===== config.mk =====
export PLATFORM = ihp-sg13g2
export DESIGN_NAME = fifo_wr_arbiter
export DESIGN_NICKNAME = d
export VERILOG_FILES = /design/src/rtl/fifo_arb_pkg.sv /design/src/rtl/rr_pick.sv /design/src/rtl/fifo_wr_arbiter.sv
export SDC_FILE = /design/constraint.sdc
export NUM_CORES = 1
export LEC_CHECK = 0
export BUFFER_PORTS_ARGS = -buffer_cell sg13g2_buf_2
export CORE_AREA = 20 20 101 104
export DETAILED_ROUTE_END_ITERATION = 7
export DIE_AREA = 0 0 121 124
export SYNTH_ARGS = -nofsm -noshare
export SYNTH_HDL_FRONTEND = slang
export SYNTH_HIERARCHICAL = 1
export SYNTH_SLANG_ARGS = --single-unit

===== constraint.sdc =====
create_clock -name W_CLK -period 3 [get_ports W_CLK]
set_clock_uncertainty 0.2 [all_clocks]
set_input_delay 0.15 -clock W_CLK [delete_from_list [all_inputs] [get_ports W_CLK]]
set_output_delay 0.15 -clock W_CLK [all_outputs]
set_load 0.02 [all_outputs]

===== src/rtl/fifo_arb_pkg.sv =====
// Shared types and helpers for the FIFO write-port arbiter.
//   arb_state_e : arbiter FSM states
//   rr_width()  : bit width of the round-robin pointer for n requesters
package fifo_arb_pkg;

  typedef enum logic {
    IDLE  = 1'b0,
    GRANT = 1'b1
  } arb_state_e;

  // Pointer width; never below one bit so a vector can always be declared.
  function automatic int unsigned rr_width(input int unsigned n);
    return (n > 1) ? $clog2(n) : 1;
  endfunction

endpackage


===== src/rtl/rr_pick.sv =====
// Combinational round-robin picker.
//   i_req    : request vector, one bit per requester
//   i_ptr    : index of the highest-priority requester
//   o_pick_c : one-hot first set request at or after i_ptr, wrapping
//   o_any_c  : at least one request is set
module rr_pick
  import fifo_arb_pkg::*;
#(
  parameter int unsigned NUM_REQ = 4,
  parameter int unsigned PTR_W   = rr_width(NUM_REQ)
) (
  input  logic [NUM_REQ-1:0] i_req,
  input  logic [PTR_W-1:0]   i_ptr,
  output logic [NUM_REQ-1:0] o_pick_c,
  output logic               o_any_c
);

  logic [2*NUM_REQ-1:0] w_dbl;
  logic [2*NUM_REQ-1:0] w_dbl_rot;
  logic [2*NUM_REQ-1:0] w_oh_dbl;
  logic [NUM_REQ-1:0]   w_rot;
  logic [NUM_REQ-1:0]   w_oh;

  // Rotate so i_ptr lands at bit 0, take the lowest set bit, rotate back.
  always_comb begin
    w_dbl     = {i_req, i_req};
    w_dbl_rot = w_dbl >> i_ptr;
    w_rot     = w_dbl_rot[NUM_REQ-1:0];
    w_oh      = '0;
    for (int i = NUM_REQ - 1; i >= 0; i--) begin
      if (w_rot[i]) begin
        w_oh    = '0;
        w_oh[i] = 1'b1;
      end
    end
    w_oh_dbl = {{NUM_REQ{1'b0}}, w_oh} << i_ptr;
    o_pick_c = w_oh_dbl[NUM_REQ-1:0] | w_oh_dbl[2*NUM_REQ-1:NUM_REQ];
    o_any_c  = |i_req;
  end

endmodule


===== src/rtl/fifo_wr_arbiter.sv =====
// Round-robin arbiter sharing the FIFO write port among NUM_REQ requesters.
//   W_CLK, W_rst_n : write-domain clock, async active-low reset
//   Req_Valid/Req_Data/Req_Ready : per-requester valid/ready word interface
//   Full           : FIFO full, stalls the granted requester
//   W_inc, W_Data  : FIFO write strobe and data (same cycle as handshake)
//   Grant          : registered one-hot owner, zero when idle
module fifo_wr_arbiter
  import fifo_arb_pkg::*;
#(
  parameter int unsigned NUM_REQ    = 4,
  parameter int unsigned DATA_WIDTH = 8,
  parameter int unsigned MAX_BURST  = 4
) (
  input  logic                          W_CLK,
  input  logic                          W_rst_n,
  input  logic [NUM_REQ-1:0]            Req_Valid,
  input  logic [NUM_REQ*DATA_WIDTH-1:0] Req_Data,
  output logic [NUM_REQ-1:0]            Req_Ready,
  input  logic                          Full,
  output logic                          W_inc,
  output logic [DATA_WIDTH-1:0]         W_Data,
  output logic [NUM_REQ-1:0]            Grant
);

  localparam int unsigned PTR_W = rr_width(NUM_REQ);
  localparam int unsigned CNT_W = $clog2(MAX_BURST + 1);

  arb_state_e         r_state;
  logic [NUM_REQ-1:0] r_grant;
  logic [PTR_W-1:0]   r_rr_ptr;
  logic [CNT_W-1:0]   r_burst_cnt;

  logic [NUM_REQ-1:0] w_pick;
  logic               w_any;
  logic [PTR_W-1:0]   w_gnt_idx;
  logic [PTR_W-1:0]   w_next_ptr;
  logic               w_in_grant;
  logic               w_gnt_valid;
  logic               w_xfer;
  logic               w_last;
  logic               w_release;

  rr_pick #(
    .NUM_REQ (NUM_REQ),
    .PTR_W   (PTR_W)
  ) u_rr_pick (
    .i_req    (Req_Valid),
    .i_ptr    (r_rr_ptr),
    .o_pick_c (w_pick),
    .o_any_c  (w_any)
  );

  // Grant index and write-data mux; slice 0 is driven while idle.
  always_comb begin
    w_gnt_idx = '0;
    W_Data    = Req_Data[0 +: DATA_WIDTH];
    for (int i = 0; i < NUM_REQ; i++) begin
      if (r_grant[i]) begin
        w_gnt_idx = PTR_W'(i);
        W_Data    = Req_Data[i*DATA_WIDTH +: DATA_WIDTH];
      end
    end
  end

  // Handshake, burst termination and release decode.
  always_comb begin
    w_in_grant  = (r_state == GRANT);
    w_gnt_valid = |(Req_Valid & r_grant);
    w_xfer      = w_in_grant & w_gnt_valid & ~Full;
    w_last      = (r_burst_cnt == CNT_W'(MAX_BURST - 1));
    // Dropped valid releases even under Full; the unused allowance is lost.
    w_release   = w_in_grant & ((w_xfer & w_last) | ~w_gnt_valid);
    w_next_ptr  = (w_gnt_idx == PTR_W'(NUM_REQ - 1)) ? '0 : w_gnt_idx + PTR_W'(1);
    Req_Ready   = (w_in_grant & ~Full) ? r_grant : '0;
    W_inc       = w_xfer;
  end

  assign Grant = r_grant;

  // Arbiter FSM with grant, pointer and burst counter.
  always_ff @(posedge W_CLK or negedge W_rst_n) begin
    if (!W_rst_n) begin
      r_state     <= IDLE;
      r_grant     <= '0;
      r_rr_ptr    <= '0;
      r_burst_cnt <= '0;
    end else begin
      case (r_state)
        IDLE: begin
          if (w_any) begin
            r_grant     <= w_pick;
            r_burst_cnt <= '0;
            r_state     <= GRANT;
          end
        end
        GRANT: begin
          if (w_release) begin
            r_grant     <= '0;
            r_rr_ptr    <= w_next_ptr;
            r_burst_cnt <= '0;
            r_state     <= IDLE;
          end else if (w_xfer) begin
            r_burst_cnt <= r_burst_cnt + CNT_W'(1);
          end
        end
      endcase
    end
  end

endmodule


==> flow_metrics.tcl, run 1 <==
set metrics [dict create \
    wl_per_cell_um 24.5 \
    clock_path_buffers 2 \
    grt_pass1_wl_um 6570 \
    stdcell_count 184 \
    port_buffers 55 \
    clk_latency_ps 160 \
    finalSetupViolCount 0 \
    fillers 445 \
    period_needed_ps 1490 \
    fmax_ghz 0.669 \
    n_antenna_cell 0 \
    tritoncts "built" \
    clock_sinks 10 \
    hold_class "in -> reg" \
    root_buffer "buf_4" \
    path_clk_slew_ps 40 \
    totalPowerFinal_uw 729 \
    grt_pass1_vias 957 \
    rsz0062_at_grt "no" \
    placedCellCount 180 \
    power.leakage_uw 0.273 \
    synth_nets 163 \
    drt_iter0_drc 44 \
    ys_types 22 \
    rows 21 \
    r2r_setup_slack_ps 1680 \
    critical_path_class "reg -> out" \
    slew-limit-headroom_pct 87.6 \
    start_util_pct 25.0 \
    cp-endpoint "W_Data[5]" \
    taps 0 \
    seq_area_um2 490 \
    dp_hpwl_um 3890 \
    worst_pin_slew_ps 312 \
    cp_max_fo 8 \
    die_area_um2 15000 \
    ys_seq_elements 10 \
    hold_viol_final 0 \
    fin_util_pct 33.7 \
    grt-ovfl-total 0 \
    critical_path.endpoint_type "output pin" \
    rr_endpoint "r_rr_ptr[1]$_DFFE_PN0P_" \
    multi_input_area_um2 1010 \
    die-height_um 124 \
    drv_slew 0 \
    drv_cap 0 \
    syn2layout_area_growth_pct 34.8 \
    period_share_pct 49.8 \
    fp.dieW_um 121 \
    yosysWarnings 4 \
    first_pass_iters 4 \
    ys_seq_area_share_pct 30.6 \
    setup.worst_path.start "Grant[1]$_DFFE_PN0P_" \
    worstPathArrival_ps 1140 \
    detail_route.vias_per_cell 5.41 \
    fin_nets 225 \
    grt_max_degree 9 \
    power_density_nw_per_um2 338 \
    track_usage_pct 4.07 \
    via_count 996 \
    required_ps 2650 \
    syn_avg_cell_area_um2 12.9 \
    wl_um 4510 \
    peakVddDrop_v 0.00252 \
    drtAntennaViolNets 0 \
    r2r_start "Grant[3]$_DFFE_PN0P_" \
    r2r_cells 4 \
    tns_ps 0 \
    drive_above_1_share_pct 32.6 \
    htreeDepth 1 \
    drc 0 \
    ios 56 \
    syn_area_um2 1600 \
    startpoint_type "register" \
    design.core.area_um2 6400 \
    gp_congestion 0.514 \
    cts_made_buffers 3 \
    cts_setup_buffers 0 \
    synth_cells 124 \
    drv_fanout 0 \
    status "complete, no violations" \
    antenna_found_initial 0 \
]
==> worst max-delay path, stage by stage, from the launching register on <==
cell and delay, ps:
dfrbpq_1 260, buf_1 240, mux2_1 210, a21oi_1 90
o21ai_1 70, buf_2 110
==> metal layers <==
metal | vias up | wire length [µm] | global-route usage, %
Metal2 | 430 | 2920 | 11.6
Metal5 | - | 0 | 0
Metal4 | 0 | 68 | 0
Metal3 | 18 | 1530 | 5.37
Metal1 | 548 | - | -
==> registers in the layout, indices dropped and copies added, names as in the netlist <==
name and count:
r_state 1, r_burst_cnt 3, r_rr_ptr 2, Grant 4
==> final cells by class <==
cell class,count,area share [%]
multi-input cells,100,47.0
repair buffers,63,26.3
flip-flops and latches,10,22.7
clock buffers,3,2.02
inverters,8,2.02
==> cells in the mapped netlist <==
master	n	share of area, %
nor2_1	3	1.4
nor2b_2	1	0.79
buf_1	4	1.8
or2_1	1	0.57
and2_1	19	11
inv_1	8	2.7
buf_4	1	0.91
o21ai_1	20	11
nand3_1	2	1.1
a22oi_1	2	1.4
dfrbpq_1	10	31
a21oi_1	16	9.1
mux2_2	1	1.2
nor2b_1	2	1.1
a21o_1	1	0.79
nand2_1	13	5.9
nand4_1	2	1.4
nand3b_1	1	0.79
buf_2	1	0.57
nand2b_1	4	2.3
mux2_1	11	12
xnor2_1	1	0.91
==> cells in the final DEF (no fill, tap or decap), drive strengths merged <==
master       netlist  layout
inv                8       8
nor2b              3       3
nor2               3       3
or2                1       1
xnor2              1       1
nand2b             4       4
nand2             13      13
a22oi              2       2
dlygate4sd3        0       1
o21ai             20      20
and2              19      19
nand3              2       2
a21oi             16      16
mux2              12      12
a21o               1       1
dfrbpq            10      10
buf                6      65
nand3b             1       1
nand4              2       2
==> repair_timing <==
action | in CTS | in global routing
endpoints found under the hold margin | 3 | 0
hold buffers | 1 | 0
endpoints found under the setup margin | 0 | 0
gates resized for setup | 0 | 0
==> logic make-up (layout without fill, tap and decap cells) <==
| family | after synthesis | count (layout) | share of synthesized area, % |
|---|---|---|---|
| AOI/OAI and AO/OA | 39 | 39 | 22.6 |
| xor gates and xnor gates | 1 | 1 | 0.908 |
| buffers and inverters | 14 | 74 | 6.02 |
| DFF | 10 | 10 | 30.6 |
| muxes | 12 | 12 | 13.7 |
| and+or+nand+nor | 48 | 48 | 26.1 |
==> per-stage QoR <==
stage / instance area, µm² / hold WS, ps / setup slack (ps)
CTS: 2160 / 64.7 / 1490
finish: 2160 / 59.5 / 1510
global route: 2160 / 85.7 / 1410
global placement: 2100 / 54.6 / 1640
floorplan: 1600 / 46.5 / 1790
detailed placement: 2100 / 65.7 / 1680
==> report_power, final <==
group	switching, µW	internal [µW]	total (µW)
registers	33.0	231	264
clock network	26.0	36.6	62.8
logic	213	189	402
==> worst min-delay path by stage <==
| stage | from | end | depth (start not counted) |
|---|---|---|---|
| global route | Full | r_burst_cnt[0]$_DFFE_PN0P_ | 4 |
| global placement | r_burst_cnt[2]$_DFFE_PN0P_ | r_burst_cnt[2]$_DFFE_PN0P_ | 2 |
| floorplan | W_rst_n | Grant[0]$_DFFE_PN0P_ | 0 |
| finish | Full | r_burst_cnt[0]$_DFFE_PN0P_ | 4 |
| CTS | Full | r_burst_cnt[0]$_DFFE_PN0P_ | 4 |
| detailed placement | r_burst_cnt[2]$_DFFE_PN0P_ | r_burst_cnt[2]$_DFFE_PN0P_ | 2 |
(Power assumes the default switching activity.)
==> inputs of run 2 (changes only) <==
==> constraint.sdc (replaced) <==
create_clock -name W_CLK -period 1.5 [get_ports W_CLK]
set_clock_uncertainty 0.2 [all_clocks]
set_input_delay 0.075 -clock W_CLK [delete_from_list [all_inputs] [get_ports W_CLK]]
set_output_delay 0.075 -clock W_CLK [all_outputs]
set_load 0.02 [all_outputs]
==> run 2 against run 1 <==
Net effect:
- total power rose by 99%
- global-route usage decreased by 0.075 points
- cell count rose by 1.1%
- sequential power rose by 97%
- critical path type unchanged
- clock power up 93%
- register-to-register slack worse by 1500 ps
- sequential share of layout area down 0.26 points
- combinational power up 100%
- critical path depth did not move
- utilization is 0.40 points higher
- final area increased by 1.2%
==> flow_metrics.tcl, run 2 (synthesized netlist as in run 1, its figures left out) <==
set metrics [dict create \
    status "complete, no violations" \
    wl_um 4370 \
    htreeDepth 1 \
    tritoncts "built" \
    root_buffer "buf_4" \
    fmax_ghz 0.754 \
    detail_route.vias_per_cell 5.32 \
    finalSetupViolCount 0 \
    r2r_setup_slack_ps 220 \
    drt_iter0_drc 37 \
    drv_fanout 0 \
    drtAntennaViolNets 0 \
    drc 0 \
    fin_nets 227 \
    track_usage_pct 4.00 \
    port_buffers 55 \
    fillers 440 \
    period_needed_ps 1330 \
    grt_pass1_wl_um 6440 \
    peakVddDrop_v 0.00565 \
    clk_latency_ps 160 \
    clock_sinks 10 \
    design.core.area_um2 6400 \
    holdPathEnd "r_burst_cnt[0]$_DFFE_PN0P_" \
    via_count 990 \
    wl_per_cell_um 23.5 \
    fp.dieW_um 121 \
    r2r_start "Grant[2]$_DFFE_PN0P_" \
    startpoint_type "register" \
    power.leakage_uw 0.272 \
    first_pass_iters 4 \
    hold_slack_ps 35.1 \
    taps 0 \
    gp_congestion 0.511 \
    path_clk_slew_ps 40 \
    placed_cell_area_um2 2100 \
    hold_start "Req_Valid[1]" \
    drive_above_1_share_pct 32.8 \
    r2r_cells 4 \
    grt_pass1_vias 939 \
    cp_max_fo 8 \
    rsz0062_at_grt "no" \
    hold_class "in -> reg" \
    worst_pin_slew_ps 316 \
    critical_path_class "reg -> out" \
    largest_reg_flops 4 \
    power_density_nw_per_um2 666 \
    antenna_found_initial 0 \
    final_cell_mix "56 x buf_2, 20 x o21ai_1, 19 x and2_1" \
    cts_made_buffers 3 \
    placedCellCount 181 \
    die_area_um2 15000 \
    required_ps 1220 \
    dp_hpwl_um 3820 \
    rows 21 \
    min_path_cells 4 \
    fin_util_pct 34.1 \
    grt-ovfl-total 0 \
    period_share_pct 88.4 \
    hold_viol_final 0 \
    syn2layout_area_growth_pct 36.4 \
    tns_ps 0 \
    slew-limit-headroom_pct 87.4 \
    stdcell_count 186 \
    ios 56 \
    die-height_um 124 \
    multi_input_area_um2 1010 \
    drv_cap 0 \
    n_antenna_cell 0 \
    worstPathArrival_ps 1050 \
    postLayoutCellArea_um2 2180 \
    grt_max_degree 9 \
    rr_endpoint "r_rr_ptr[1]$_DFFE_PN0P_" \
    critical_path.endpoint_type "output pin" \
    layout_commonest_cell "buf_2" \
    drv_slew 0 \
    seq_area_um2 490 \
    clock_path_buffers 2 \
    start_util_pct 25.0 \
]
## run 2: cell count changes in the layout (fill, tap and decap cells not counted), sizes merged
cell,change
dlygate4sd3,+1
buf,+1
## run 2: what timing repair did
action | CTS | global route
hold endpoints to repair | 3 | 0
hold buffers | 2 | 0
setup buffers | 0 | 0
setup endpoints to repair | 0 | 2
gates resized for setup | 0 | 1
## run 2: final cells by class
cell class,instances,share of cell area [%]
repair buffers,65,27.1
inverters,8,2.00
flip-flops and latches,10,22.5
clock buffers,3,2.00
multi-input cells,100,46.4
## run 2: power by group
part,switching [µW],internal [µW],total (µW)
combinational,427,385,812
clock,47.9,73.1,121
sequential,57.6,462,520
## run 2: critical path, cell delays in order, from the launching register on
cell and delay [ps]:
dfrbpq_1 250, buf_2 180, mux2_1 190, a21oi_1 90, o21ai_1 70, buf_2 120
## run 2: routing by layer
| layer | wire length [µm] | share of wire [%] | global-route usage [%] |
|---|---|---|---|
| Metal3 | 1460 | 33 | 5.07 |
| Metal5 | 0 | 0 | 0 |
| Metal4 | 81 | 1.9 | 0 |
| Metal2 | 2830 | 65 | 11.6 |
## run 2: worst max path at each step
stage	start	endpoint	slack, ps	cells past startpoint
6_report	Grant[1]$_DFFE_PN0P_	W_Data[5]	170	5
5_1_grt	Grant[1]$_DFFE_PN0P_	W_Data[2]	70	5
4_1_cts	Grant[1]$_DFFE_PN0P_	W_Data[5]	70	5
3_5_place_dp	Grant[2]$_DFFE_PN0P_	r_rr_ptr[1]$_DFFE_PN0P_	220	4
3_3_place_gp	Grant[2]$_DFFE_PN0P_	r_rr_ptr[1]$_DFFE_PN0P_	210	4
2_1_floorplan	Grant[0]$_DFFE_PN0P_	r_rr_ptr[1]$_DFFE_PN0P_	330	4
## run 2: through the flow
step / setup slack (ps) / power, µW
3_3_place_gp: 213 / 1340
5_1_grt: 74.6 / 1550
2_1_floorplan: 329 / 1070
4_1_cts: 74.5 / 1470
6_report: 173 / 1450
3_5_place_dp: 219 / 1340
